<file path="src/rtl/dmio_lsu.sv">
// dmio_lsu: load/store sequencer between the core memory stage and DMIO.
// Converts byte/half/word/dword requests on byte addresses into doubleword
// DMIO accesses. Sub-doubleword data-memory stores become read-modify-write,
// loads are sign/zero extended, and misaligned requests never touch the bus.
module dmio_lsu (
    input  logic        clk,
    input  logic        rst_n,
    input  logic        req_valid,
    output logic        req_ready,
    input  logic        req_store,
    input  logic [1:0]  req_size,
    input  logic        req_unsigned,
    input  logic [15:0] req_addr,
    input  logic [63:0] req_wdata,
    output logic        resp_valid,
    output logic [63:0] resp_rdata,
    output logic        resp_misaligned,
    output logic [12:0] mem_address,
    output logic [63:0] mem_data_write,
    output logic        mem_wr,
    input  logic [63:0] mem_data_read
);

    localparam logic [2:0] S_IDLE = 3'd0;
    localparam logic [2:0] S_LOAD = 3'd1;
    localparam logic [2:0] S_RD   = 3'd2;
    localparam logic [2:0] S_WR   = 3'd3;
    localparam logic [2:0] S_RESP = 3'd4;

    logic [2:0]  r_state;
    logic [1:0]  r_size;
    logic        r_unsigned;
    logic [2:0]  r_offset;
    logic [63:0] r_wdata;
    logic [12:0] r_mem_address;
    logic [63:0] r_mem_data_write;
    logic [63:0] r_resp_rdata;
    logic        r_resp_misaligned;

    logic        w_accept;
    logic        w_misaligned;
    logic        w_direct_wr;
    logic [5:0]  w_shamt;
    logic [63:0] w_lane_mask;
    logic [63:0] w_shifted;
    logic [63:0] w_load_data;
    logic [63:0] w_merged;

    assign req_ready       = (r_state == S_IDLE);
    assign resp_valid      = (r_state == S_RESP);
    // Decoded from state so that reset drops the write strobe asynchronously.
    assign mem_wr          = (r_state == S_WR);
    assign resp_rdata      = r_resp_rdata;
    assign resp_misaligned = r_resp_misaligned;
    assign mem_address     = r_mem_address;
    assign mem_data_write  = r_mem_data_write;

    assign w_accept    = req_valid && req_ready;
    // Full doublewords and every IO-region store skip the read phase.
    assign w_direct_wr = (req_size == 2'b11) || req_addr[15];
    assign w_shamt     = {r_offset, 3'b000};
    assign w_shifted   = mem_data_read >> w_shamt;
    assign w_merged    = (mem_data_read & ~(w_lane_mask << w_shamt))
                       | ((r_wdata & w_lane_mask) << w_shamt);

    // Alignment check on the incoming request.
    // NOTE: every always_comb output gets a value on every path so no latch is inferred.
    always_comb begin
        w_misaligned = 1'b0;
        case (req_size)
            2'b00:   w_misaligned = 1'b0;
            2'b01:   w_misaligned = req_addr[0];
            2'b10:   w_misaligned = |req_addr[1:0];
            default: w_misaligned = |req_addr[2:0];
        endcase
    end

    // Byte-lane mask for the captured access width.
    always_comb begin
        w_lane_mask = 64'hFFFF_FFFF_FFFF_FFFF;
        case (r_size)
            2'b00:   w_lane_mask = 64'h0000_0000_0000_00FF;
            2'b01:   w_lane_mask = 64'h0000_0000_0000_FFFF;
            2'b10:   w_lane_mask = 64'h0000_0000_FFFF_FFFF;
            default: w_lane_mask = 64'hFFFF_FFFF_FFFF_FFFF;
        endcase
    end

    // Sign or zero extension of the lane-aligned load data.
    always_comb begin
        w_load_data = w_shifted;
        case (r_size)
            2'b00: w_load_data = {{56{w_shifted[7]  & ~r_unsigned}}, w_shifted[7:0]};
            2'b01: w_load_data = {{48{w_shifted[15] & ~r_unsigned}}, w_shifted[15:0]};
            2'b10: w_load_data = {{32{w_shifted[31] & ~r_unsigned}}, w_shifted[31:0]};
            default: w_load_data = w_shifted;
        endcase
    end

    // Sequencer: request capture, DMIO phases and response generation.
    // NOTE: sequential state uses non-blocking assignments so every register samples pre-edge values.
    always_ff @(posedge clk or negedge rst_n) begin
        if (!rst_n) begin
            r_state           <= S_IDLE;
            r_size            <= 2'b00;
            r_unsigned        <= 1'b0;
            r_offset          <= 3'd0;
            r_wdata           <= 64'd0;
            r_mem_address     <= 13'd0;
            r_mem_data_write  <= 64'd0;
            r_resp_rdata      <= 64'd0;
            r_resp_misaligned <= 1'b0;
        end else begin
            case (r_state)
                S_IDLE: begin
                    if (w_accept) begin
                        r_size            <= req_size;
                        r_unsigned        <= req_unsigned;
                        r_offset          <= req_addr[2:0];
                        r_wdata           <= req_wdata;
                        r_resp_rdata      <= 64'd0;
                        r_resp_misaligned <= w_misaligned;
                        if (w_misaligned) begin
                            r_state <= S_RESP;
                        end else begin
                            r_mem_address <= req_addr[15:3];
                            if (!req_store) begin
                                r_state <= S_LOAD;
                            end else if (w_direct_wr) begin
                                r_mem_data_write <= req_wdata;
                                r_state          <= S_WR;
                            end else begin
                                r_state <= S_RD;
                            end
                        end
                    end
                end
                S_LOAD: begin
                    r_resp_rdata <= w_load_data;
                    r_state      <= S_RESP;
                end
                S_RD: begin
                    r_mem_data_write <= w_merged;
                    r_state          <= S_WR;
                end
                S_WR: begin
                    r_state <= S_RESP;
                end
                S_RESP: begin
                    r_resp_misaligned <= 1'b0;
                    r_state           <= S_IDLE;
                end
                default: begin
                    r_state <= S_IDLE;
                end
            endcase
        end
    end

endmodule

</file>
<file path="config.mk">
export PLATFORM = ihp-sg13g2
export DESIGN_NAME = dmio_lsu
export DESIGN_NICKNAME = d
export VERILOG_FILES = /design/src/rtl/dmio_lsu.sv
export SDC_FILE = /design/constraint.sdc
export NUM_CORES = 1
export LEC_CHECK = 0
export BUFFER_PORTS_ARGS = -buffer_cell sg13g2_buf_2
export CORE_UTILIZATION = 57
export DETAILED_ROUTE_END_ITERATION = 10
export PLACE_DENSITY = 0.83
export SLEW_MARGIN = 10
export SYNTH_ARGS = -nofsm -noshare
export SYNTH_HDL_FRONTEND = slang
export SYNTH_SLANG_ARGS = --single-unit
</file>
<file path="constraint.sdc">
create_clock -name clk -period 1.7 [get_ports clk]
set_clock_uncertainty 0.15 [all_clocks]
set_input_delay 0.34 -clock clk [delete_from_list [all_inputs] [get_ports clk]]
set_output_delay 0.34 -clock clk [all_outputs]
set_load 0.1 [all_outputs]
</file>
After elaboration in Yosys (flattened, before gate mapping). Cells that the tools add are included.

Word-level logic and storage cells: 67. Memories: 0. Latch bits: 0. Register bits after elaboration: 215. Output and inout bits: 145. ROM bits: 0. Memory bits (writable): 0. Bits of input ports: 151.

Reduce and logical (&&, ||, !) cells: 16. $lt $le $gt $ge: 0. Equality and inequality tests: 13. Shifts and indexed selects: 3. Multipliers: 0. Divide/modulo/power cells: 0. Add/subtract/negate cells: 0. Bitwise operators: 9. Multiplexer cells: 17.

Operator list (number): 64-bit one-hot mux with 3 select lines (2); 64-bit two-way mux (5); 64-bit one-hot mux with 2 select lines (2); 64-bit AND (2); 64-bit by 6-bit left shift with 64-bit output (2); 64-bit inverter (1); 64-bit OR (1); 64-bit by 6-bit >> shifter with 64-bit output (1); 3-bit one-hot mux with 3 select lines (1); 2-bit == test (second input constant) (3); 3-bit by 2-bit == test with 1-bit output (second input constant) (2); 3-bit two-way mux (2); 2-bit by 1-bit inequality test with 1-bit output (second input constant) (3); 2-bit AND reduction (3); 2-bit nonzero test (3); 5-bit AND reduction (1); 2-bit by 1-bit == test with 1-bit output (second input constant) (2); 2-bit logical NOT (2); 2-bit OR reduction (2); 1-bit AND (3); 3-bit by 1-bit == test with 1-bit output (second input constant) (1); 3-bit == test (second input constant) (1); 3-bit logical NOT (1); 1-bit one-hot mux with 3 select lines (1); other kinds (9) (11).

Logic depth before layout (Yosys ltp). Gate-level depths: netlist (run 1).

Word-level depth: 7. Gate-level depth with buffers: 13. Mapped depth without buffers: 7.

Worst setup path after synthesis (run 1). OpenSTA, ideal clock, no wires.

Path kind: input port to flip-flop. Start: in req_size[1]. End: reg r_mem_data_write[0] (netlist: mem_data_write[0]). Library setup time: 0.126 ns. Path slack: 0.143 ns. Cell stages on the path: 10. Arrival: 1.281 ns. Required time: 1.424 ns. Buffers on the path: 5. Path through: buf_2 -> a21o_1 -> and3_2 -> buf_8 -> or2_2 -> buf_8 -> nand2_2 -> buf_8 -> buf_16 -> mux2_1.

Word-level cells in the longest chain between the ends: 4. Elaborated cells on any way between the ends: 9. Those cells by class: eq/ne: 5; mux: 1; reduce/logical: 3.

Ends and longest elaborated chain: start: declaration (line 11) `input logic [1:0] req_size,`; 2-bit == test (tied with other cells) (line 70) `case (req_size)`; 1-bit one-hot mux with 3 select lines or 1-bit logical OR (tied branches) (line 70, 60); 2-bit inequality test (no source line) or 2-bit by 1-bit inequality test with 1-bit output (tied branches); 5-bit AND reduction (no source line) (*); end signal: assignment (line 130) `r_mem_data_write <= req_wdata;`; end signal: assignment (line 143) `r_mem_data_write <= w_merged;`; end: declaration (line 36) `logic [63:0] r_mem_data_write;`.

Mark *: on every way between the ends. The rest lies on a longest branch, timed or not. A chain may end at the register's enable or synchronous reset.

Final worst setup path (run 1).
Start: reg r_offset[1]. End: reg r_mem_data_write[48] (netlist: mem_data_write[48]).

Word-level cells in the longest chain between the ends: 5. Elaborated cells on any way between the ends: 6. Those cells by class: shift: 2; mux: 1; bitwise: 3.

Ends and longest elaborated chain: start: declaration (line 33) `logic [2:0] r_offset;`; start signal: assignment (line 119) `r_offset <= req_addr[2:0];`; 64-bit by 6-bit left shift with 64-bit output (line 63) `assign w_merged = (mem_data_read & ~(w_lane_mask << w_shamt))`; 64-bit inverter (line 63); 64-bit AND (line 63); 64-bit OR (*) (line 64) `| ((r_wdata & w_lane_mask) << w_shamt);`; 64-bit one-hot mux with 2 select lines (*) (line 114) `case (r_state)`.

Marked as above.

==> results.tsv, run 1 <==
stage	metric	value	unit
worst_setup_path	slowest_delay	0.26	ns
layout	final_area	0.0303	mm2
drt	postRouteAntennaNets	0	
clock_network	cts-root-buf	buf_8	
floorplan	placementRows	55	
timing	drv_slew	0	
floorplan	die-area	0.0608	mm2
yosys	avgSynthCellArea	16.5	um2
worst_setup_path	cp-start-kind	register	
worst_setup_path	crit_path_top_delay_cell	nor4_1	
worst_setup_path	cp_max_fo	8	
worst_setup_path	crit_arrival	1.73	ns
flow_run	drv_cap	0	
pwr	ir_drop	0.0268	V
floorplan	die_height	247	um
worst_setup_path	crit_type	register to register	
worst_setup_path	critical_path_required	1.74	ns
placed_design	dp_slack	-0.0854	ns
timing	setup_slack	0.0141	ns
drt	num_vias	14561	
pwr	p_per_area	1070	mW/mm2
yosys	synth_cell_type_count	36	
global_routing	overflow	0	
yosys	ys_warn_count	1	
global_routing	grt_pass1_wl	108	mm
placed_design	numPortBuffers	295	
global_routing	grt_usage	15.6	%
timing	max_slew_margin	84.9	%
floorplan	chipWidth	247	um
clock_network	cts_tree	done	
clock_network	clk_path_buf_depth	3	
yosys	synth-seq-area-share	41.3	%
timing	fin_tns_setup	0	ns
drt	postRouteWirelength	75.3	mm
timing	drv_fanout	0	
drt	initialDrtViolationCount	1653	
yosys	synthesis.nets	1692	
placed_design	place_area	0.0286	mm2
worst_setup_path	cp_cell_sequence	buf_8, buf_1, nor2_1, buf_1, a22oi_1, a21oi_1, nor4_1, buf_2, o21ai_1	
clock_network	ctsHtreeMaxLevel	2	
timing	post-route-min-period	1.69	ns
layout	areaGrowthSynthToFinish	18.7	%
pwr	leakagePower	1070	nW
timing	setup_viol	0	
clock_network	clock_sinks	215	
clock_network	clkTransAtPathRegs	0.03	ns
timing	max_freq	0.593	GHz
floorplan	fp.coreArea	0.0439	mm2
yosys	syn_area	0.0255	mm2
worst_setup_path	end_kind	register	
drt	drc	0	
timing	timing.final.crit_share	99.2	%
hold_path	holdCritPathClass	input pin to register	
floorplan	start_util	58.1	%
placed_design	hpwl	62.0	mm
worst_setup_path	crit_path_frequent_cell	buf_1	
placed_design	gp_congestion	0.585	
layout	antenna_cells	0	
global_routing	antenna_found_initial	0	
global_routing	grt_pass1_vias	13909	
global_routing	grt_max_degree	9	
timing	hold-worst-slack	0.0746	ns
layout	nets	2130	
timing	tightest_slew	0.379	ns
clock_network	postCtsHoldBufs	0	
yosys	netlist_instances	1541	
drt	dr.pass1.iters	5	
floorplan	taps	0	
floorplan	ios	296	
yosys	synth_seq_cells	215	
drt	vias_per_cell	7.36	
clock_network	cts_made_buffers	32	
timing	finalHoldViolCount	0	
status	status	complete, no violations	
drt	routedWlPerCell	38.1	um
layout	final_util	68.9	%
layout	drive_gt1_share	22.7	%
clock_network	clkLatencyLatePin	0.32	ns
[cell usage after synthesis]
cell type / instances / share of area [%]
nand2_2: 1 / 0.043
buf_1: 86 / 2.4
buf_2: 83 / 3.0
inv_8: 1 / 0.071
nor2b_1: 11 / 0.39
mux2_1: 182 / 13
or2_1: 26 / 0.93
a22oi_1: 124 / 5.3
dfrbpq_1: 215 / 41
and3_1: 9 / 0.45
nand2b_2: 1 / 0.057
buf_4: 17 / 0.97
nor4_1: 6 / 0.26
buf_8: 15 / 1.4
inv_2: 2 / 0.057
nor2_2: 3 / 0.13
buf_16: 4 / 0.71
nor3_1: 10 / 0.36
nand2b_1: 42 / 1.5
mux4_1: 23 / 3.4
o21ai_1: 149 / 5.3
and4_1: 12 / 0.68
or3_1: 1 / 0.050
a21oi_1: 82 / 2.9
inv_1: 37 / 0.79
nand3_1: 64 / 2.3
a221oi_1: 59 / 3.4
or2_2: 1 / 0.043
nand4_1: 11 / 0.47
nor2_1: 63 / 1.8
nand3b_1: 5 / 0.25
and3_2: 1 / 0.050
nand2_1: 121 / 3.4
and2_1: 56 / 2.0
a21oi_2: 1 / 0.057
a21o_1: 17 / 0.85
[worst max-delay path, delay by kind of cell, from the launching register on]
kind	cells	cell delay (ns)
compound gates	3	0.35
simple gates	2	0.32
buf+inv	4	0.52
flops	1	0.24
[placed cells by master (no fill, tap or decap), drive strengths merged]
cell and count:
a21o 17, a21oi 83, a221oi 59, a22oi 124, and2 56, and3 10, and4 12, buf 642
dfrbpq 215, inv 41, mux2 182, mux4 23, nand2 122, nand2b 43, nand3 64, nand3b 5
nand4 11, nor2 66, nor2b 11, nor3 10, nor4 6, o21ai 149, or2 27, or3 1
[stage by stage]
stage               std cells  total power, mW
finish                   1979             32.5
global route             1979             33.5
CTS                      1965             31.8
detailed placement       1928             27.7
global placement         1928             27.3
floorplan                1541             23.6
[logic make-up after synthesis]
family / count (synthesis) / share of synthesized area (%)
compound gates: 432 / 17.8
buf+inv: 245 / 9.39
flops: 215 / 41.3
mux: 205 / 16.4
simple gates: 444 / 15.2
[where the power goes]
part	switching [mW]	internal, mW
logic	11.4	5.84
registers	1.24	9.95
clock network	1.50	2.60
total	14.1	18.4
[per-layer routing]
metal | up-vias | wire length (um) | global-route usage (%)
Metal1 | 6620 | - | -
Metal2 | 6751 | 32800 | 36.4
Metal3 | 1108 | 33600 | 25.0
Metal4 | 82 | 8250 | 2.18
Metal5 | - | 650 | 0.221
[state kept, by name, indices dropped and copies added, names as in the netlist]
signal and count:
r_size 2, r_unsigned 1, r_wdata 64, r_offset 3, mem_address 13, mem_data_write 64
resp_rdata 64, resp_misaligned 1, r_state 3
[timing repair]
item / CTS / global route
setup endpoints to repair: 2 / 83
pin swaps: 0 / 9
resized for setup: 1 / 23
setup buffers: 3 / 14
[path summary, 6_finish.rpt]
kind / startpoint / endpoint / depth (start not counted) / slack, ns
setup / recovery: r_offset[1] / mem_data_write[48] / 9 / 0.01
hold / removal: req_addr[4] / mem_address[1] / 2 / 0.07
setup reg to reg: r_offset[1] / mem_data_write[48] / 9 / 0.01
hold reg to reg: mem_data_write[63] / mem_data_write[63] / 2 / 0.15
max in group asynchronous: rst_n / mem_data_write[41] / 3 / 0.69
min in group asynchronous: rst_n / mem_data_write[52] / 1 / 0.15
[final cells by class]
| type | count | area, um2 |
|---|---|---|
| clock buffers | 33 | 1390 |
| clock inverters | 1 | 5.44 |
| fillers | 2063 | 13600 |
| inverters | 40 | 236 |
| multi-input cells | 1081 | 12600 |
| flip-flops and latches | 215 | 10500 |
| repair buffers | 609 | 5470 |
(Power assumes the default switching activity.)
==> run 2, diff against run 1 <==
--- a/config.mk
+++ b/config.mk
@@ -8,7 +8,7 @@
 export BUFFER_PORTS_ARGS = -buffer_cell sg13g2_buf_2
 export CORE_UTILIZATION = 57
 export DETAILED_ROUTE_END_ITERATION = 10
-export PLACE_DENSITY = 0.83
+export PLACE_DENSITY = 0.84
 export SLEW_MARGIN = 10
 export SYNTH_ARGS = -nofsm -noshare
 export SYNTH_HDL_FRONTEND = slang
==> run 2 against run 1 <==
Effect of this change:
- worst setup slack better by 0.011 ns
- fmax up 0.66%
- count of clock-buffer cells in the layout unchanged
- critical path depth down 2
- combinational power barely moved
- worst hold slack better by 0.0059 ns
- register-to-register slack hardly changed
- clock power about the same
- final area is 0.69% lower
- sequential cell count is the same
- largest cell class unchanged
==> results.tsv, run 2 (synthesized netlist as in run 1, its figures left out) <==
stage	metric	value	unit	change
layout	multi_input_area	0.0127	mm2	+0.14%
global_routing	antenna_found_initial	0		unchanged
worst_setup_path	crit_arrival	1.69	ns	-0.04 ns
hold_path	holdCritPathClass	input pin to register		
worst_setup_path	cp.buffers_inverters	2		-2
placed_design	numPortBuffers	295		unchanged
timing	setup_viol	0		unchanged
drt	dr.pass1.iters	5		unchanged
global_routing	grt_pass1_vias	13783		-0.91%
layout	drive_gt1_share	22.1	%	-0.67 points
timing	tightest_slew	0.401	ns	+0.0217 ns
clock_network	cts-root-buf	buf_8		
worst_setup_path	cp_max_fo	8		unchanged
placed_design	dp_slack	0.0148	ns	+0.100 ns
layout	seq_area	0.0105	mm2	about the same
worst_setup_path	slowest_delay	0.33	ns	+0.07 ns
global_routing	grt_max_degree	9		unchanged
placed_design	gp_congestion	0.583		-0.41%
drt	routedWlPerCell	38.2	um	+0.37%
flow_run	drv_cap	0		unchanged
drt	initialDrtViolationCount	1732		+4.8%
pwr	seq_power_share	34.7	%	+0.2 points
worst_setup_path	crit_path_top_delay_cell	a221oi_1		
global_routing	overflow	0		unchanged
pwr	leakagePower	1090	nW	+1.8%
pwr	p_int	18.2	mW	-0.80%
pwr	ir_drop	0.0187	V	-30%
global_routing	grt_pass1_wl	108	mm	+0.20%
clock_network	cts_made_buffers	32		unchanged
layout	antenna_cells	0		unchanged
placed_design	hpwl	61.8	mm	-0.26%
worst_setup_path	cp_cell_sequence	buf_4, nand3b_1, nand2_1, a221oi_1, nor4_1, buf_1, o21ai_1		
worst_setup_path	cp_top_family	compound AO/OA/AOI/OAI gates		
drt	drc	0		unchanged
timing	setup_slack	0.0252	ns	+0.0111 ns
pwr	p_switching	14.1	mW	-0.25%
worst_setup_path	critical_path_required	1.71	ns	-0.03 ns
clock_network	clkTransAtPathRegs	0.03	ns	about the same
timing	post-route-min-period	1.67	ns	-0.0111 ns
worst_setup_path	end_kind	register		
timing	max_freq	0.597	GHz	+0.66%
layout	final_cell_mix	buf_2 (345), buf_1 (217), dfrbpq_1 (214)		
clock_network	clk_path_buf_depth	3		unchanged
layout	final_area	0.0301	mm2	-0.69%
floorplan	ios	296		unchanged
layout	areaGrowthSynthToFinish	17.9	%	
status	status	complete, no violations		
floorplan	fp.coreArea	0.0439	mm2	unchanged
layout	fillers	2007		-2.7%
layout	nets	2113		-0.80%
drt	postRouteAntennaNets	0		unchanged
clock_network	clkLatencyLatePin	0.31	ns	about the same
timing	finalHoldViolCount	0		unchanged
clock_network	clock_sinks	215		unchanged
floorplan	die_height	247	um	unchanged
pwr	clock_power_share	12.6	%	about the same
floorplan	taps	0		unchanged
global_routing	grt_usage	15.6	%	about the same
drt	vias_per_cell	7.35		-0.12%
layout	layout_commonest_cell	buf_2		
worst_setup_path	cp-start-kind	register		
worst_setup_path	crit_type	register to register		
layout	final_util	68.5	%	-0.48 points
timing	timing.final.crit_share	98.5	%	-0.66 points
clock_network	ctsHtreeMaxLevel	2		unchanged
timing	drv_fanout	0		unchanged
floorplan	placementRows	55		unchanged
floorplan	die-area	0.0608	mm2	unchanged
placed_design	place_area	0.0285	mm2	-0.46%
floorplan	start_util	58.1	%	unchanged
timing	max_slew_margin	84.0	%	-0.87 points
layout	fin_cells	1962		-0.86%
timing	drv_slew	0		unchanged
clock_network	cts_tree	done		
floorplan	chipWidth	247	um	unchanged
pwr	combPwrFrac	52.7	%	-0.2 points
pwr	p_sw_share	43.5	%	+0.14 points
drt	postRouteWirelength	74.9	mm	-0.49%
placed_design	dp.cells	1922		-0.31%
drt	num_vias	14419		-0.98%
clock_network	postCtsHoldBufs	0		unchanged
pwr	p_per_area	1070	mW/mm2	+0.13%
timing	fin_tns_setup	0	ns	unchanged
==> run 2: changes by cell type in the layout (fill, tap and decap cells not counted), sizes merged <==
cell  previous run  this run
buf            642       625
==> run 2: final timing paths <==
path	cells past startpoint	endpoint	start	slack, ns
min in group asynchronous	1	r_wdata[49]	rst_n	0.21
worst min register to register	2	resp_rdata[5]	resp_rdata[5]	0.14
max in group asynchronous	3	mem_data_write[4]	rst_n	0.62
worst max-delay path	7	mem_data_write[51]	r_offset[1]	0.03
worst max register to register	7	mem_data_write[51]	r_offset[1]	0.03
worst min-delay path	2	mem_address[0]	req_addr[3]	0.08
==> run 2: repair_timing <==
| action | 4_1_cts | 5_1_grt |
|---|---|---|
| gates resized for setup | 0 | 29 |
| setup buffers | 0 | 6 |
| hold endpoints to repair | 0 | 0 |
| endpoints found under the setup margin | 0 | 85 |
==> run 2: routing by layer <==
metal	wire, um	vias to the layer above	GRT usage (%)
Metal3	33300	1072	24.9
Metal5	561	-	0.0852
Metal2	32700	6689	36.6
Metal4	8340	76	2.27
Metal1	-	6582	-
==> run 2: per-stage QoR <==
stage	total power [mW]	hold slack, ns
floorplan	23.6	0.121
global placement	27.2	0.129
detailed placement	27.6	0.134
CTS	31.7	0.0495
global route	33.3	0.0484
finish	32.3	0.0804
==> run 2: cell type report <==
class / instances / area share (%)
sequential: 215 / 35.0
clock inverter: 1 / 0.0181
multi-input combinational: 1081 / 42.1
clock buffer: 33 / 4.62
timing repair buffer: 592 / 17.4
inverter: 40 / 0.779
==> run 2: power by group through the flow <==
stage / registers [mW] / logic [mW] / clock network [mW]
2_1_floorplan: 15.1 / 8.53 / 0
3_3_place_gp: 11.2 / 16.1 / 0
3_5_place_dp: 11.2 / 16.4 / 0
4_1_cts: 11.2 / 16.5 / 4.05
5_1_grt: 11.4 / 17.7 / 4.23
6_report: 11.2 / 17.0 / 4.07
